File: src/rtl/mem_arbiter.sv
// Arbiter sharing one block-wide memory port between an instruction cache and a
// data cache; round-robin on ties, with a data-cache writeback-then-fill sequence.
module mem_arbiter #(
  parameter int ADDR_W = 32,
  parameter int BLK_W  = 128
) (
  input  logic              clock,
  input  logic              reset,
  input  logic              i_read,
  input  logic [ADDR_W-1:0] i_addr,
  output logic [BLK_W-1:0]  i_rdata,
  output logic              i_valid,
  input  logic              d_read,
  input  logic              d_write,
  input  logic [ADDR_W-1:0] d_addr,
  input  logic [ADDR_W-1:0] d_waddr,
  input  logic [BLK_W-1:0]  d_wdata,
  output logic [BLK_W-1:0]  d_rdata,
  output logic              d_valid,
  output logic              d_wdone,
  output logic              m_read,
  output logic              m_write,
  output logic [ADDR_W-1:0] m_read_addr,
  output logic [ADDR_W-1:0] m_write_addr,
  output logic [BLK_W-1:0]  m_write_data,
  input  logic [BLK_W-1:0]  m_read_data,
  input  logic              m_read_valid,
  input  logic              m_write_done,
  output logic [1:0]        grant
);

  typedef enum logic [2:0] {
    S_IDLE, S_I_FILL, S_D_WB, S_D_FILL, S_RECOVER
  } state_e;

  typedef enum logic {OWN_I, OWN_D} owner_e;

  localparam logic [1:0] G_NONE = 2'b00;
  localparam logic [1:0] G_I    = 2'b01;
  localparam logic [1:0] G_D    = 2'b10;

  function automatic logic [ADDR_W-1:0] blk_align(input logic [ADDR_W-1:0] a);
    return a & ~{{(ADDR_W-4){1'b0}}, 4'hF};
  endfunction

  state_e            state_q, state_d;
  owner_e            last_owner_q, last_owner_d;
  logic              m_read_q, m_read_d;
  logic              m_write_q, m_write_d;
  logic [ADDR_W-1:0] m_read_addr_q, m_read_addr_d;
  logic [ADDR_W-1:0] m_write_addr_q, m_write_addr_d;
  logic [BLK_W-1:0]  m_write_data_q, m_write_data_d;
  logic [1:0]        grant_q, grant_d;
  logic              i_valid_q, i_valid_d;
  logic              d_valid_q, d_valid_d;
  logic              d_wdone_q, d_wdone_d;
  logic [BLK_W-1:0]  i_rdata_q, i_rdata_d;
  logic [BLK_W-1:0]  d_rdata_q, d_rdata_d;

  logic d_req;
  logic pick_i;

  assign d_req  = d_read | d_write;
  // Icache wins when alone, or on a tie when the dcache was served last.
  assign pick_i = i_read && (!d_req || last_owner_q == OWN_D);

  always_comb begin
    // NOTE: every signal gets a default before the case so no path infers a latch.
    state_d        = state_q;
    last_owner_d   = last_owner_q;
    m_read_d       = m_read_q;
    m_write_d      = m_write_q;
    m_read_addr_d  = m_read_addr_q;
    m_write_addr_d = m_write_addr_q;
    m_write_data_d = m_write_data_q;
    grant_d        = grant_q;
    i_valid_d      = 1'b0;
    d_valid_d      = 1'b0;
    d_wdone_d      = 1'b0;
    i_rdata_d      = i_rdata_q;
    d_rdata_d      = d_rdata_q;

    unique case (state_q)
      S_IDLE: begin
        if (pick_i) begin
          state_d       = S_I_FILL;
          last_owner_d  = OWN_I;
          grant_d       = G_I;
          m_read_d      = 1'b1;
          m_read_addr_d = blk_align(i_addr);
        end else if (d_req) begin
          last_owner_d = OWN_D;
          grant_d      = G_D;
          if (d_write) begin
            state_d        = S_D_WB;
            m_write_d      = 1'b1;
            m_write_addr_d = blk_align(d_waddr);
            m_write_data_d = d_wdata;
          end else begin
            state_d       = S_D_FILL;
            m_read_d      = 1'b1;
            m_read_addr_d = blk_align(d_addr);
          end
        end
      end

      S_I_FILL: begin
        if (m_read_valid) begin
          state_d   = S_RECOVER;
          m_read_d  = 1'b0;
          grant_d   = G_NONE;
          i_rdata_d = m_read_data;
          i_valid_d = 1'b1;
        end
      end

      S_D_WB: begin
        if (m_write_done) begin
          m_write_d = 1'b0;
          d_wdone_d = 1'b1;
          // Fill follows the writeback directly, keeping the dcache grant.
          if (d_read) begin
            state_d       = S_D_FILL;
            m_read_d      = 1'b1;
            m_read_addr_d = blk_align(d_addr);
          end else begin
            state_d = S_RECOVER;
            grant_d = G_NONE;
          end
        end
      end

      S_D_FILL: begin
        if (m_read_valid) begin
          state_d   = S_RECOVER;
          m_read_d  = 1'b0;
          grant_d   = G_NONE;
          d_rdata_d = m_read_data;
          d_valid_d = 1'b1;
        end
      end

      S_RECOVER: state_d = S_IDLE;

      default: state_d = S_IDLE;
    endcase
  end

  always_ff @(posedge clock) begin
    // NOTE: the block registers are reset too, since i_rdata/d_rdata must read 0 after reset.
    if (reset) begin
      state_q        <= S_IDLE;
      last_owner_q   <= OWN_D;
      m_read_q       <= 1'b0;
      m_write_q      <= 1'b0;
      m_read_addr_q  <= '0;
      m_write_addr_q <= '0;
      m_write_data_q <= '0;
      grant_q        <= G_NONE;
      i_valid_q      <= 1'b0;
      d_valid_q      <= 1'b0;
      d_wdone_q      <= 1'b0;
      i_rdata_q      <= '0;
      d_rdata_q      <= '0;
    end else begin
      // NOTE: non-blocking so every register samples the pre-edge values.
      state_q        <= state_d;
      last_owner_q   <= last_owner_d;
      m_read_q       <= m_read_d;
      m_write_q      <= m_write_d;
      m_read_addr_q  <= m_read_addr_d;
      m_write_addr_q <= m_write_addr_d;
      m_write_data_q <= m_write_data_d;
      grant_q        <= grant_d;
      i_valid_q      <= i_valid_d;
      d_valid_q      <= d_valid_d;
      d_wdone_q      <= d_wdone_d;
      i_rdata_q      <= i_rdata_d;
      d_rdata_q      <= d_rdata_d;
    end
  end

  assign m_read       = m_read_q;
  assign m_write      = m_write_q;
  assign m_read_addr  = m_read_addr_q;
  assign m_write_addr = m_write_addr_q;
  assign m_write_data = m_write_data_q;
  assign grant        = grant_q;
  assign i_valid      = i_valid_q;
  assign d_valid      = d_valid_q;
  assign d_wdone      = d_wdone_q;
  assign i_rdata      = i_rdata_q;
  assign d_rdata      = d_rdata_q;

endmodule

File: config.mk
export PLATFORM = ihp-sg13g2
export DESIGN_NAME = mem_arbiter
export DESIGN_NICKNAME = d
export VERILOG_FILES = /design/src/rtl/mem_arbiter.sv
export SDC_FILE = /design/constraint.sdc
export NUM_CORES = 1
export LEC_CHECK = 0
export BUFFER_PORTS_ARGS = -buffer_cell sg13g2_buf_1
export CORE_ASPECT_RATIO = 0.6
export CORE_MARGIN = 20
export CORE_UTILIZATION = 37
export DETAILED_ROUTE_END_ITERATION = 8
export PLACE_DENSITY = 0.66
export SLEW_MARGIN = 15
export SYNTH_ARGS = -nofsm -noshare
export SYNTH_HDL_FRONTEND = slang
export SYNTH_SLANG_ARGS = --single-unit
File: constraint.sdc
create_clock -name clock -period 1.2 [get_ports clock]
set_clock_uncertainty 0.15 [all_clocks]
set_input_delay 0.12 -clock clock [delete_from_list [all_inputs] [get_ports clock]]
set_output_delay 0.12 -clock clock [all_outputs]
set_load 0.01 [all_outputs]
Word-level counts from Yosys, hierarchy flattened
Index checks and enable logic that the tools add are counted.
{"block": "op_classes", "eq_ne": 12, "n_mux": 35, "bitwise_logic": 5, "n_reduce_logical": 20}
{"operator": "$mux 32", "n": 5}
{"operator": "$pmux 32 s2", "n": 1}
{"operator": "$mux 1", "n": 15}
{"operator": "$mux 3", "n": 5}
{"operator": "$reduce_and 5->1", "n": 3}
{"operator": "$ne 2x2->1 const B", "n": 6}
{"operator": "$mux 2", "n": 5}
{"operator": "$pmux 3 s3", "n": 1}
{"operator": "$reduce_or 2->1", "n": 4}
{"operator": "$eq 3x2->1 const B", "n": 2}
{"operator": "$ne 3x3->1 const B", "n": 2}
{"operator": "$pmux 2 s3", "n": 1}
{"operator": "$reduce_and 2->1", "n": 3}
{"operator": "$reduce_and 6->1", "n": 1}
{"operator": "$not 1->1", "n": 4}
{"operator": "$reduce_and 4->1", "n": 1}
{"operator": "$reduce_bool 2->1", "n": 2}
{"operator": "$eq 3x1->1 const B", "n": 1}
{"operator": "$logic_not 3->1", "n": 1}
{"operator": "$pmux 1 s3", "n": 1}
{"operator": "$reduce_and 3->1", "n": 1}
{"operator": "$reduce_bool 3->1", "n": 1}
{"operator": "$ne 2x1->1 const B", "n": 1}
{"operator": "$pmux 1 s2", "n": 1}
{"operator": "other kinds (4)", "n": 4}
{"block": "word_totals", "reg_bits": 455, "word_cells": 85}

Depth between registers and ports, before layout
Gate-level depths: netlist of run 1.
{"block": "depth", "word_depth": 6, "mapped_depth": 9, "ltp_nobuf": 4}

Worst setup path before layout of run 1
Ideal clock, no wire load.
{"block": "synth_path", "kind": "register -> register", "from": "register state_q[2]", "to": "register m_read_addr_q[21], in the netlist m_read_addr[21]", "setup_time_ns": 0.132, "t_arrival_ns": 0.938, "setup_slack_ns": -0.020, "path_stages_with_launch": 8, "synth_period_minus_slack_ns": 1.220, "cell_sequence": "dfrbpq_1 buf_8 or2_1 a221oi_1 buf_2 buf_2 and4_1 a221oi_1"}
{"block": "synth_between", "elab_chain_cells": 3}
{"element": "start: declaration", "line_no": "46", "rtl": "state_e state_q, state_d;"}
{"element": "start signal: assignment", "line_no": "167", "rtl": "state_q <= state_d;"}
{"element": "$eq 3x2->1 / $logic_not 3->1 (equally long branches)", "line_no": "83", "rtl": "unique case (state_q)"}
{"element": "$ne 2x2->1 (no line), or another cell as far along"}
{"element": "$reduce_and 5->1 (no line)"}
{"element": "end signal: assignment", "line_no": "171", "rtl": "m_read_addr_q <= m_read_addr_d;"}
{"element": "end: declaration", "line_no": "50", "rtl": "logic [ADDR_W-1:0] m_read_addr_q, m_read_addr_d;"}
Parallel ways exist; a longest one is shown, timed or not.
A chain may end at the register's enable or synchronous reset.

Final worst setup path of run 1
{"block": "layout_path", "from": "register state_q[0]", "to": "register m_read_addr_q[8], in the netlist m_read_addr[8]"}
Same word-level chain as after synthesis.

==> key figures, run 1 <==
Outcome
  – Run status: finished, violations left
  – Failing checks: max-fanout violations, negative setup slack

Global routing
  – Vias in the first global route: 22,830
  – Initial antenna violation count: 0
  – First-pass GRT wire length: roughly 190,000 um
  – Remaining global-route overflow: 0
  – GRT Total Usage: 13.11%
  – Largest net degree at the start of global routing: 17

Drt
  – Detailed Route WL: roughly 140,000 um
  – DRT antenna net count: 0
  – DR WL/cell: around 35 um
  – Number of vias in the routed layout: 23,240
  – DRC: 0
  – Initial DRC count: between 1,500 and 2,000
  – First-pass iteration count of the detailed router: 5
  – Vias per cell: ~5.8

Logic synthesis
  – Synth Instances: between 2,000 and 2,500
  – Synth area leader: dfrbpq_1
  – Synth Cell Area: 0.03608 mm2
  – Mapped Avg Cell Area: 16.89 um2
  – Synthesis-stage register bit count: about 450
  – Netlist cell types: 28
  – YS warnings: 1
  – Area contributors post-synth: dfrbpq_1, nand2_1, a21oi_1, buf_2, buf_1
  – Synth cell count leaders: nand2_1, dfrbpq_1, a21oi_1, buf_2, buf_1
  – Post-synth top area share: between 60% and 70%
  – Ys flop type: dfrbpq_1
  – Post-synthesis sequential area ratio: between 60% and 70%
  – Count leader, synth: nand2_1

STA
  – Slew Limit Fails: 0
  – Pins over their fanout limit: 1
  – Endpoints failing hold: 0
  – Transition time of the tightest slew-check pin: ~0.3 ns
  – F_max: about 740 MHz
  – Final setup viols: roughly 440
  – Setup TNS Final: -30.63 ns
  – Max-slew headroom: slightly below 90%
  – Unrepaired setup endpoints after global routing: yes
  – Fin crit share: 112.5%
  – Setup WS post-layout: -0.1505 ns
  – Worst Hold Slack: roughly 0.058 ns
  – Min cycle time layout: ~1.4 ns

Placed design
  – Final HPWL DP: 99,580 um
  – PortBufs: slightly below 800
  – RePlAce Congestion: about 0.56
  – Dpl cells: between 3,000 and 4,000
  – Placed inst area: 0.04810 mm2
  – DP Worst Slack: -0.1981 ns

Finish
  – Nets: between 4,000 and 5,000
  – # fillers: approximately 4,000
  – Share of post-route cells with drive strength above 1: between 30% and 40%
  – Finished Cell Area: 0.06609 mm2
  – Layout overhead on the synthesized area: 83.16%
  – Cell Count, Final, Fillers Out: a little over 4,000
  – FF+latch area: 0.02210 mm2
  – Multi-input logic area: about 0.016 mm2
  – # diodes: 0

Critical path
  – Reg2reg start: state_q[0]
  – Max stage delay on crit path: approximately 0.19 ns
  – Register-to-register path setup slack: -0.15 ns
  – Critical R2R Capture: m_read_addr[8]
  – Crit-path cells: buf_2 > or2_1 > a221oi_1 > buf_2 > nand2_2 > buf_8 > buf_16 > a221oi_1
  – Worst EP required: 1.21 ns
  – Critical path launch point type: register
  – Slowest library cell on the worst path: dfrbpq_2
  – Critical Path Sink Type: register
  – Crit path DAT: around 1.4 ns
  – Reg2Reg Depth: 8
  – Setup Crit Path Kind: reg -> reg
  – Worst-path fanout max: 5

Worst hold path
  – Hold Path End: m_read_addr[26]
  – HP Class: in -> reg
  – HP Start: d_addr[26]
  – Hold depth: 4

Clock network
  – CTS tree: done
  – Clk Latency, worst-skew pair: roughly 0.32 ns
  – Sink Count: 451
  – H-tree levels: 4
  – Cts bufs inserted: 74
  – Clk buf depth: 3
  – Worst-path clk slew: 0.03 ns
  – Clock root buffer: buf_16

Floorplanning
  – Io pins: ~800
  – Tapcells: 0
  – Placeable Area: 0.09590 mm2
  – Initial Util: about 38%
  – Die height: ~280 um
  – Die ar.: between 0.1 and 0.15 mm2
  – Row cnt: 63
  – Horiz. Die Dim: roughly 440 um

Pwr
  – P_leak: 2581 nW
  – Pwr/cell area: 711.4 mW/mm2
  – Maximum vdd drop: around 12,000 uV

Flow run
  – Max cap viols: 0
[what timing repair did]
action / CTS / global route
hold buffers: 338 / 0
gates resized for setup: 414 / 804
pin swaps: 157 / 264
setup buffers: 26 / 23
endpoints found under the setup margin: 444 / 444
endpoints found under the hold margin: 444 / 0
[flip-flops by register name, indices dropped and copies added, names as in the netlist]
signal	cells
d_valid	1
i_valid	1
d_rdata	128
d_wdone	1
grant	2
m_read	1
m_write	1
m_write_data	128
m_write_addr	28
state_q	3
m_read_addr	28
i_rdata	128
last_owner_q	1
[where the power goes]
part | internal, W | total [W] | switching (W)
registers | 0.0220 | 0.0225 | 0.000511
clock network | 0.00992 | 0.0149 | 0.00498
logic | 0.00511 | 0.00959 | 0.00448
[cell type report]
type                            instances  area share [%]
Clock buffer                           82           5.628
Inverter                               36          0.2965
Multi-Input combinational cell       1461           24.09
Sequential cell                       451           33.44
Tie cell                              459           5.040
Timing Repair Buffer                 1546           31.51
[cells in the final DEF, fill, tap and decap left out, types with 8 or more instances in the layout]
cell	instances
a21oi_1	63
a21oi_2	354
a221oi_1	33
a22oi_1	29
and4_1	28
buf_1	917
buf_16	212
buf_2	62
buf_4	16
buf_8	83
dfrbpq_1	447
dlygate4sd3_1	338
inv_1	36
nand2_1	336
nand2_2	519
nand3_1	31
nor2_1	8
nor2b_1	29
tiehi	451
tielo	8
[worst max path at each step]
stage | start | to | slack (ns) | cells past startpoint
detailed placement | state_q[2] | d_rdata[17] | -0.20 | 8
CTS | state_q[2] | d_rdata[79] | -0.12 | 9
global placement | state_q[2] | d_rdata[36] | -0.19 | 8
finish | state_q[0] | m_read_addr[8] | -0.15 | 8
global route | state_q[0] | m_read_addr[8] | -0.23 | 8
floorplan | state_q[2] | m_read | -0.003 | 7
[routing by layer]
| layer | vias to the layer above | GRT usage [%] | wire length (um) |
|---|---|---|---|
| Metal5 | - | 0 | 10 |
| Metal2 | 11290 | 34.81 | 78210 |
| Metal3 | 1199 | 17.95 | 50580 |
| Metal1 | 10750 | - | - |
| Metal4 | 4 | 1.528 | 12130 |
[per-stage QoR]
stage	power, W	util, %
2_1_floorplan	0.02514	-
3_3_place_gp	0.02816	50.14
3_5_place_dp	0.02820	50.16
4_1_cts	0.04493	63.26
5_1_grt	0.04823	68.91
6_report	0.04702	68.91
[kinds of logic (layout without fill, tap and decap cells)]
family	after synthesis	in the layout	share of synthesized area [%]
AO/OA/AOI/OAI	486	486	12.87
buffers and inverters	223	1664	5.209
flip-flops	451	451	61.23
other	2	459	0.04023
AND/OR/NAND/NOR	975	975	20.65
[worst max-delay path, delay by kind of cell, from the launching register on]
| kind | cells | cell delay (ns) |
|---|---|---|
| AO/OA/AOI/OAI | 2 | 0.26 |
| AND/OR/NAND/NOR | 2 | 0.19 |
| buffers and inverters | 4 | 0.40 |
| flip-flops | 1 | 0.19 |
Note: power is estimated with default switching activity, not from simulation.
==> run 2: changes to the inputs <==
--- a/config.mk
+++ b/config.mk
@@ -5,6 +5,7 @@
 export SDC_FILE = /design/constraint.sdc
 export NUM_CORES = 1
 export LEC_CHECK = 0
+export ABC_CLOCK_PERIOD_IN_PS = 1200
 export BUFFER_PORTS_ARGS = -buffer_cell sg13g2_buf_1
 export CORE_ASPECT_RATIO = 0.6
 export CORE_MARGIN = 20
==> constraint.sdc (replaced) <==
create_clock -name clock -period 1.2 [get_ports clock]
set_clock_uncertainty 0.15 [all_clocks]
set_input_delay 0 -clock clock [delete_from_list [all_inputs] [get_ports clock]]
set_output_delay 0 -clock clock [all_outputs]
set_load 0.01 [all_outputs]
==> run 2 against run 1 <==
Against the previous run:
- the run still ends with max-fanout violations, negative setup slack unresolved
- sequential power hardly changed
- die area stayed put
- core utilization is 0.26 points lower
- clock power about the same
- combinational power down 2.5%
- non-clock buffer count down 19
- register-to-register slack about the same
- flip-flop and latch count unchanged
- maximum frequency fell by 0.94%
- setup slack worse by 0.013 ns
- first-iteration DRC count up 1.9%
- cell count down 0.47%
- critical endpoint is now m_read_addr[30]
- largest power group unchanged
==> key figures, run 2 (synthesis results as in run 1) <==
Outcome
  – Run status: finished, violations left
  – Failing checks: max-fanout violations, negative setup slack

Clock network
  – CTS tree: done
  – Cts bufs inserted: 74 (unchanged)
  – Clk buf depth: 3 (unchanged)
  – H-tree levels: 4 (unchanged)
  – Clk Latency, worst-skew pair: 0.31 ns (about the same)
  – Clock root buffer: buf_16
  – Worst-path clk slew: 0.03 ns (about the same)
  – Sink Count: 451 (unchanged)

Drt
  – DRT antenna net count: 0 (unchanged)
  – Vias per cell: 5.746 (-0.21%)
  – Detailed Route WL: 139,500 um (-1.0%)
  – DRC: 0 (unchanged)
  – Initial DRC count: 2,013 (+1.9%)
  – Number of vias in the routed layout: 23,080 (-0.68%)
  – Metal4 Wirelength: 10,610 um (-13%)
  – Metal3 Wirelength: 49,510 um (-2.1%)
  – First-pass iteration count of the detailed router: 5 (unchanged)
  – Metal2 Routed Length: 79,300 um (+1.4%)
  – DR WL/cell: 34.73 um (-0.55%)

STA
  – Endpoints failing hold: 0 (unchanged)
  – Transition time of the tightest slew-check pin: 0.2812 ns (-0.01138 ns)
  – Max-slew headroom: 88.79% (+0.45 points)
  – Min cycle time layout: 1.363 ns (+0.01281 ns)
  – Setup TNS Final: -20.60 ns (+10.03 ns)
  – Fin crit share: 113.6% (+1.1 points)
  – Final setup viols: 317 (-28%)
  – Slew Limit Fails: 0 (unchanged)
  – F_max: 733.5 MHz (-0.94%)
  – Unrepaired setup endpoints after global routing: yes
  – Pins over their fanout limit: 1 (unchanged)
  – Setup WS post-layout: -0.1633 ns (-0.01281 ns)

Finish
  – Most common cell after layout, fill and taps aside: buf_1
  – Cell Count, Final, Fillers Out: 4,016 (-0.47%)
  – # diodes: 0 (unchanged)
  – Share of post-route cells with drive strength above 1: 29.21% (-1.9 points)
  – Nets: 4,369 (-0.43%)
  – # fillers: 3,971 (-0.75%)
  – Most frequent cells in the layout: buf_1, nand2_2, tiehi
  – Layout overhead on the synthesized area: 82.48%

Pwr
  – Maximum vdd drop: 21,670 uV (+77%)
  – P_leak: 2597 nW (+0.62%)
  – Pwr/cell area: 710.3 mW/mm2 (-0.15%)
  – Pwr Total: 0.04677 W (-0.52%)

Critical path
  – Worst-path fanout max: 5 (unchanged)
  – Critical Path Sink Type: register
  – Top cell family by delay on the critical path: compound AO/OA/AOI/OAI gates
  – Reg2reg start: state_q[1]
  – CP Buf/Inv Count: 3 (-1)
  – Crit path DAT: 1.35 ns (about the same)
  – Worst EP required: 1.19 ns (-0.02 ns)
  – Reg2Reg Depth: 6 (-2)
  – Setup Crit Path Kind: reg -> reg
  – Register-to-register path setup slack: -0.16 ns (about the same)
  – Slowest library cell on the worst path: dfrbpq_2
  – Critical path launch point type: register
  – Max stage delay on crit path: 0.21 ns (+0.02 ns)
  – Critical R2R Capture: m_read_addr[30]
  – Crit-path cells: buf_8 > a221oi_1 > buf_4 > buf_8 > nand2_1 > a221oi_1

Global routing
  – First-pass GRT wire length: 185,400 um (-0.14%)
  – GRT Total Usage: 13.10% (about the same)
  – Largest net degree at the start of global routing: 17 (unchanged)
  – Remaining global-route overflow: 0 (unchanged)
  – Vias in the first global route: 22,490 (-1.5%)
  – Initial antenna violation count: 0 (unchanged)

Floorplanning
  – Horiz. Die Dim: 443.2 um (unchanged)
  – Tapcells: 0 (unchanged)
  – Io pins: 814 (unchanged)
  – Die height: 281.9 um (unchanged)
  – Initial Util: 37.63% (unchanged)
  – Row cnt: 63 (unchanged)
  – Die ar.: 0.1249 mm2 (unchanged)
  – Placeable Area: 0.09590 mm2 (unchanged)

Placed design
  – DP Worst Slack: -0.1934 ns (+0.004678 ns)
  – Final HPWL DP: 99,210 um (-0.37%)
  – Dpl cells: 3,545 (-0.62%)
  – RePlAce Congestion: 0.5467 (-1.7%)
  – PortBufs: 793 (unchanged)

Worst hold path
  – Hold depth: 6 (+2)
  – Hold Path End: grant[0]
  – HP Class: in -> reg
  – HP Start: d_write

Flow run
  – Max cap viols: 0 (unchanged)
[run 2: what timing repair did]
item,in CTS,in global routing
setup buffers,15,18
hold buffers,357,1
gates resized for setup,298,867
hold endpoints to repair,449,1
gates cloned,0,0
setup endpoints to repair,431,447
pin swaps,126,273
[run 2: worst max-delay path by stage]
stage,cells past startpoint,slack [ns],endpoint,start
after floorplan,7,-0.003,m_read,state_q[2]
after global placement,6,-0.23,m_read_addr[30],state_q[1]
after detailed placement,6,-0.19,m_read_addr[30],state_q[1]
after CTS,8,-0.12,m_write_data[22],state_q[2]
after global routing,7,-0.24,m_write_data[36],state_q[0]
final,6,-0.16,m_read_addr[30],state_q[1]
[run 2: per-layer routing]
metal   part of all wire [%]  vias up  GRT usage (%)
Metal5                 0.044        -              0
Metal4                   7.6       12          1.392
Metal3                    35     1099          17.67
Metal2                    57    11220          35.25
Metal1                     -    10740              -
[run 2: worst reg2reg max path, stage delays in order, from the launching register on]
cell and delay (ns):
dfrbpq_2 0.21, buf_8 0.09, a221oi_1 0.20, buf_4 0.19, buf_8 0.09, nand2_1 0.06, a221oi_1 0.20
[run 2: cell type report]
class,count,area (um2),share of cell area [%]
flip-flops and latches,451,22100,33.56
repair buffers,1527,20810,31.61
multi-input cells,1461,15690,23.82
clock buffers,82,3720,5.649
tie cells,459,3331,5.059
inverters,36,197.8,0.3004
[run 2: power breakdown]
group	switching, W	internal, W	total (W)
sequential	0.000519	0.0220	0.0225
clock	0.00497	0.00992	0.0149
combinational	0.00440	0.00495	0.00935
[run 2: metrics by stage]
| step | util (%) | hold slack [ns] | area, um2 |
|---|---|---|---|
| after floorplan | - | -0.04424 | 39420 |
| final | 68.66 | 0.06901 | 65850 |
| after global routing | 68.66 | 0.03538 | 65850 |
| after global placement | 50.08 | 0.01676 | 48030 |
| after CTS | 62.43 | -0.3426 | 59870 |
| after detailed placement | 50.10 | 0.01700 | 48050 |
==> run 3: changes to the inputs <==
--- a/config.mk
+++ b/config.mk
@@ -5,12 +5,12 @@
 export SDC_FILE = /design/constraint.sdc
 export NUM_CORES = 1
 export LEC_CHECK = 0
-export ABC_CLOCK_PERIOD_IN_PS = 1200
 export BUFFER_PORTS_ARGS = -buffer_cell sg13g2_buf_1
 export CORE_ASPECT_RATIO = 0.6
 export CORE_MARGIN = 20
 export CORE_UTILIZATION = 37
 export DETAILED_ROUTE_END_ITERATION = 8
+export GPL_TIMING_DRIVEN = 0
 export PLACE_DENSITY = 0.66
 export SLEW_MARGIN = 15
 export SYNTH_ARGS = -nofsm -noshare
==> run 3 against run 2 <==
Against the previous run:
- the flow still finishes with violations (max-fanout violations, negative setup slack)
- hold slack improved by 0.0060 ns
- die area stayed put
- count of clock-buffer cells in the layout stayed put
- first-iteration DRC count decreased by 0.50%
- register-to-register slack worse by 0.22 ns
- total power up 0.93%
- clock power about the same
- maximum frequency fell by 14%
- flip-flop and latch count is the same
- non-clock buffer count grew 66
- highest routed layer unchanged
==> key figures, run 3 (synthesis results as in run 1) <==
STA
  – F_max: 633.3 MHz (-14%)
  – Fin crit share: 131.6% (+18 points)
  – Min cycle time layout: 1.579 ns (+0.2156 ns)
  – Final setup viols: 449 (+42%)
  – Transition time of the tightest slew-check pin: 0.4229 ns (+0.1418 ns)
  – Unrepaired setup endpoints after global routing: yes
  – Endpoints failing hold: 0 (unchanged)
  – Slew Limit Fails: 0 (unchanged)
  – Worst Hold Slack: 0.07499 ns (+0.005983 ns)
  – Max-slew headroom: 83.13% (-5.7 points)
  – Pins over their fanout limit: 1 (unchanged)
  – Setup WS post-layout: -0.3789 ns (-0.2156 ns)
  – Setup TNS Final: -118.22 ns (-97.62 ns)

Finish
  – Share of post-route cells with drive strength above 1: 23.86% (-5.3 points)
  – Final core occ: 67.96% (-0.70 points)
  – Finished Cell Area: 0.06517 mm2 (-1.0%)
  – # fillers: 4,176 (+5.2%)
  – Multi-input logic area: 0.01475 mm2 (-5.9%)
  – Nets: 4,435 (+1.5%)
  – Layout overhead on the synthesized area: 80.61%
  – # diodes: 0 (unchanged)
  – Most common cell after layout, fill and taps aside: buf_1
  – Most frequent cells in the layout: buf_1, nand2_1, tiehi
  – FF+latch area: 0.02210 mm2 (about the same)

Critical path
  – Reg2Reg Depth: 11 (+5)
  – Slowest library cell on the worst path: dfrbpq_2
  – Critical path launch point type: register
  – Max stage delay on crit path: 0.20 ns (about the same)
  – Register-to-register path setup slack: -0.38 ns (-0.22 ns)
  – Critical Path Sink Type: register
  – Crit path depth: 11 (+5)
  – Setup Crit Path Kind: reg -> reg
  – Top cell family by delay on the critical path: buffers and inverters
  – CP Buf/Inv Count: 7 (+4)
  – Worst setup path startpoint: state_q[0]
  – Crit-path cells: buf_8 > nor3_2 > buf_1 > and3_1 > buf_8 > buf_16 > buf_2 > buf_4 > buf_8 > nand2_1 > a21oi_1
  – Worst-path fanout max: 8 (+3)
  – Reg2reg start: state_q[0]
  – Critical R2R Capture: m_write_data[119]
  – Crit path DAT: 1.61 ns (+0.26 ns)
  – Critical path endpoint: m_write_data[119]
  – CP most frequent cell: buf_8
  – Worst EP required: 1.23 ns (+0.04 ns)

Global routing
  – Initial antenna violation count: 0 (unchanged)
  – Remaining global-route overflow: 0 (unchanged)
  – Largest net degree at the start of global routing: 17 (unchanged)
  – GRT Total Usage: 14.72% (+1.6 points)
  – First-pass GRT wire length: 204,400 um (+10%)
  – Vias in the first global route: 23,510 (+4.5%)

Floorplanning
  – Row cnt: 63 (unchanged)
  – Horiz. Die Dim: 443.2 um (unchanged)
  – Tapcells: 0 (unchanged)
  – Die height: 281.9 um (unchanged)
  – Placeable Area: 0.09590 mm2 (unchanged)
  – Io pins: 814 (unchanged)
  – Die ar.: 0.1249 mm2 (unchanged)
  – Initial Util: 37.63% (unchanged)

Drt
  – Number of vias in the routed layout: 23,620 (+2.3%)
  – Initial DRC count: 2,003 (-0.50%)
  – DRT antenna net count: 0 (unchanged)
  – Vias per cell: 5.786 (+0.69%)
  – DR WL/cell: 36.90 um (+6.2%)
  – First-pass iteration count of the detailed router: 5 (unchanged)
  – Detailed Route WL: 150,600 um (+8.0%)
  – DRC: 0 (unchanged)

Worst hold path
  – HP Class: in -> reg

Clock network
  – Clk buf depth: 3 (unchanged)
  – H-tree levels: 4 (unchanged)
  – Clk Latency, worst-skew pair: 0.32 ns (about the same)
  – Worst-path clk slew: 0.03 ns (about the same)
  – Cts bufs inserted: 74 (unchanged)
  – Sink Count: 451 (unchanged)
  – Clock root buffer: buf_16
  – CTS tree: done

Placed design
  – PortBufs: 791 (-0.25%)
  – RePlAce Congestion: 0.5426 (-0.75%)
  – Placed inst area: 0.04638 mm2 (-3.5%)
  – Final HPWL DP: 109,000 um (+9.9%)

Outcome
  – Run status: finished, violations left
  – Failing checks: max-fanout violations, negative setup slack

Flow run
  – Max cap viols: 0 (unchanged)

Pwr
  – P_leak: 2587 nW (-0.40%)
  – Maximum vdd drop: 18,740 uV (-14%)
  – Pwr/cell area: 724.3 mW/mm2 (+2.0%)
run 3: tightest hold or removal path: cells and delay by family:
kind                   cells  cell delay [ns]
AOI/OAI and AO/OA          1             0.04
buffers and inverters      2             0.43
and+or+nand+nor            1             0.03
run 3: layout make-up:
cell class,count,share of cell area [%]
flip-flops and latches,451,33.90
repair buffers,1420,27.02
multi-input cells,1461,22.64
clock buffers,82,5.707
plain buffers,173,5.309
tie cells,459,5.112
inverters,36,0.3035
run 3: through the flow:
stage               setup slack (ns)  instances  total power [W]
CTS                          -0.2712       4053          0.04575
global placement             -0.3807       3385          0.02731
detailed placement           -0.9697       3554          0.02768
global route                 -0.4632       4082          0.04836
floorplan                  -0.002685       2594          0.02514
finish                       -0.3789       4082          0.04721
run 3: metal layers:
metal | GRT usage (%) | share of wire [%] | vias to the layer above | wire length, um
Metal2 | 37.81 | 53 | 11530 | 80120
Metal5 | 0.04871 | 0.12 | - | 184
Metal4 | 2.009 | 8.4 | 15 | 12610
Metal3 | 20.88 | 38 | 1244 | 57710
Metal1 | - | - | 10830 | -
run 3: repair_timing:
action / CTS / global route
setup buffers: 69 / 42
gates resized for setup: 851 / 352
endpoints found under the hold margin: 449 / 0
pin swaps: 261 / 122
hold buffers: 353 / 0
endpoints found under the setup margin: 449 / 449
run 3: report_power, final:
part           internal, W  total [W]  switching [W]
registers           0.0220     0.0225       0.000477
logic              0.00504    0.00965        0.00462
clock network      0.00992     0.0151        0.00514
run 3: worst min-delay path by stage:
stage                              start  slack [ns]               end  cells past startpoint
after floorplan           m_read_data[0]       -0.04        d_rdata[0]                      2
after global placement       d_wdata[44]        0.02  m_write_data[44]                      3
after detailed placement      d_wdata[7]        0.02   m_write_data[7]                      3
after CTS                    d_wdata[12]       0.001  m_write_data[12]                      4
after global routing         d_wdata[52]        0.02  m_write_data[52]                      4
final                         d_wdata[0]        0.07   m_write_data[0]                      4
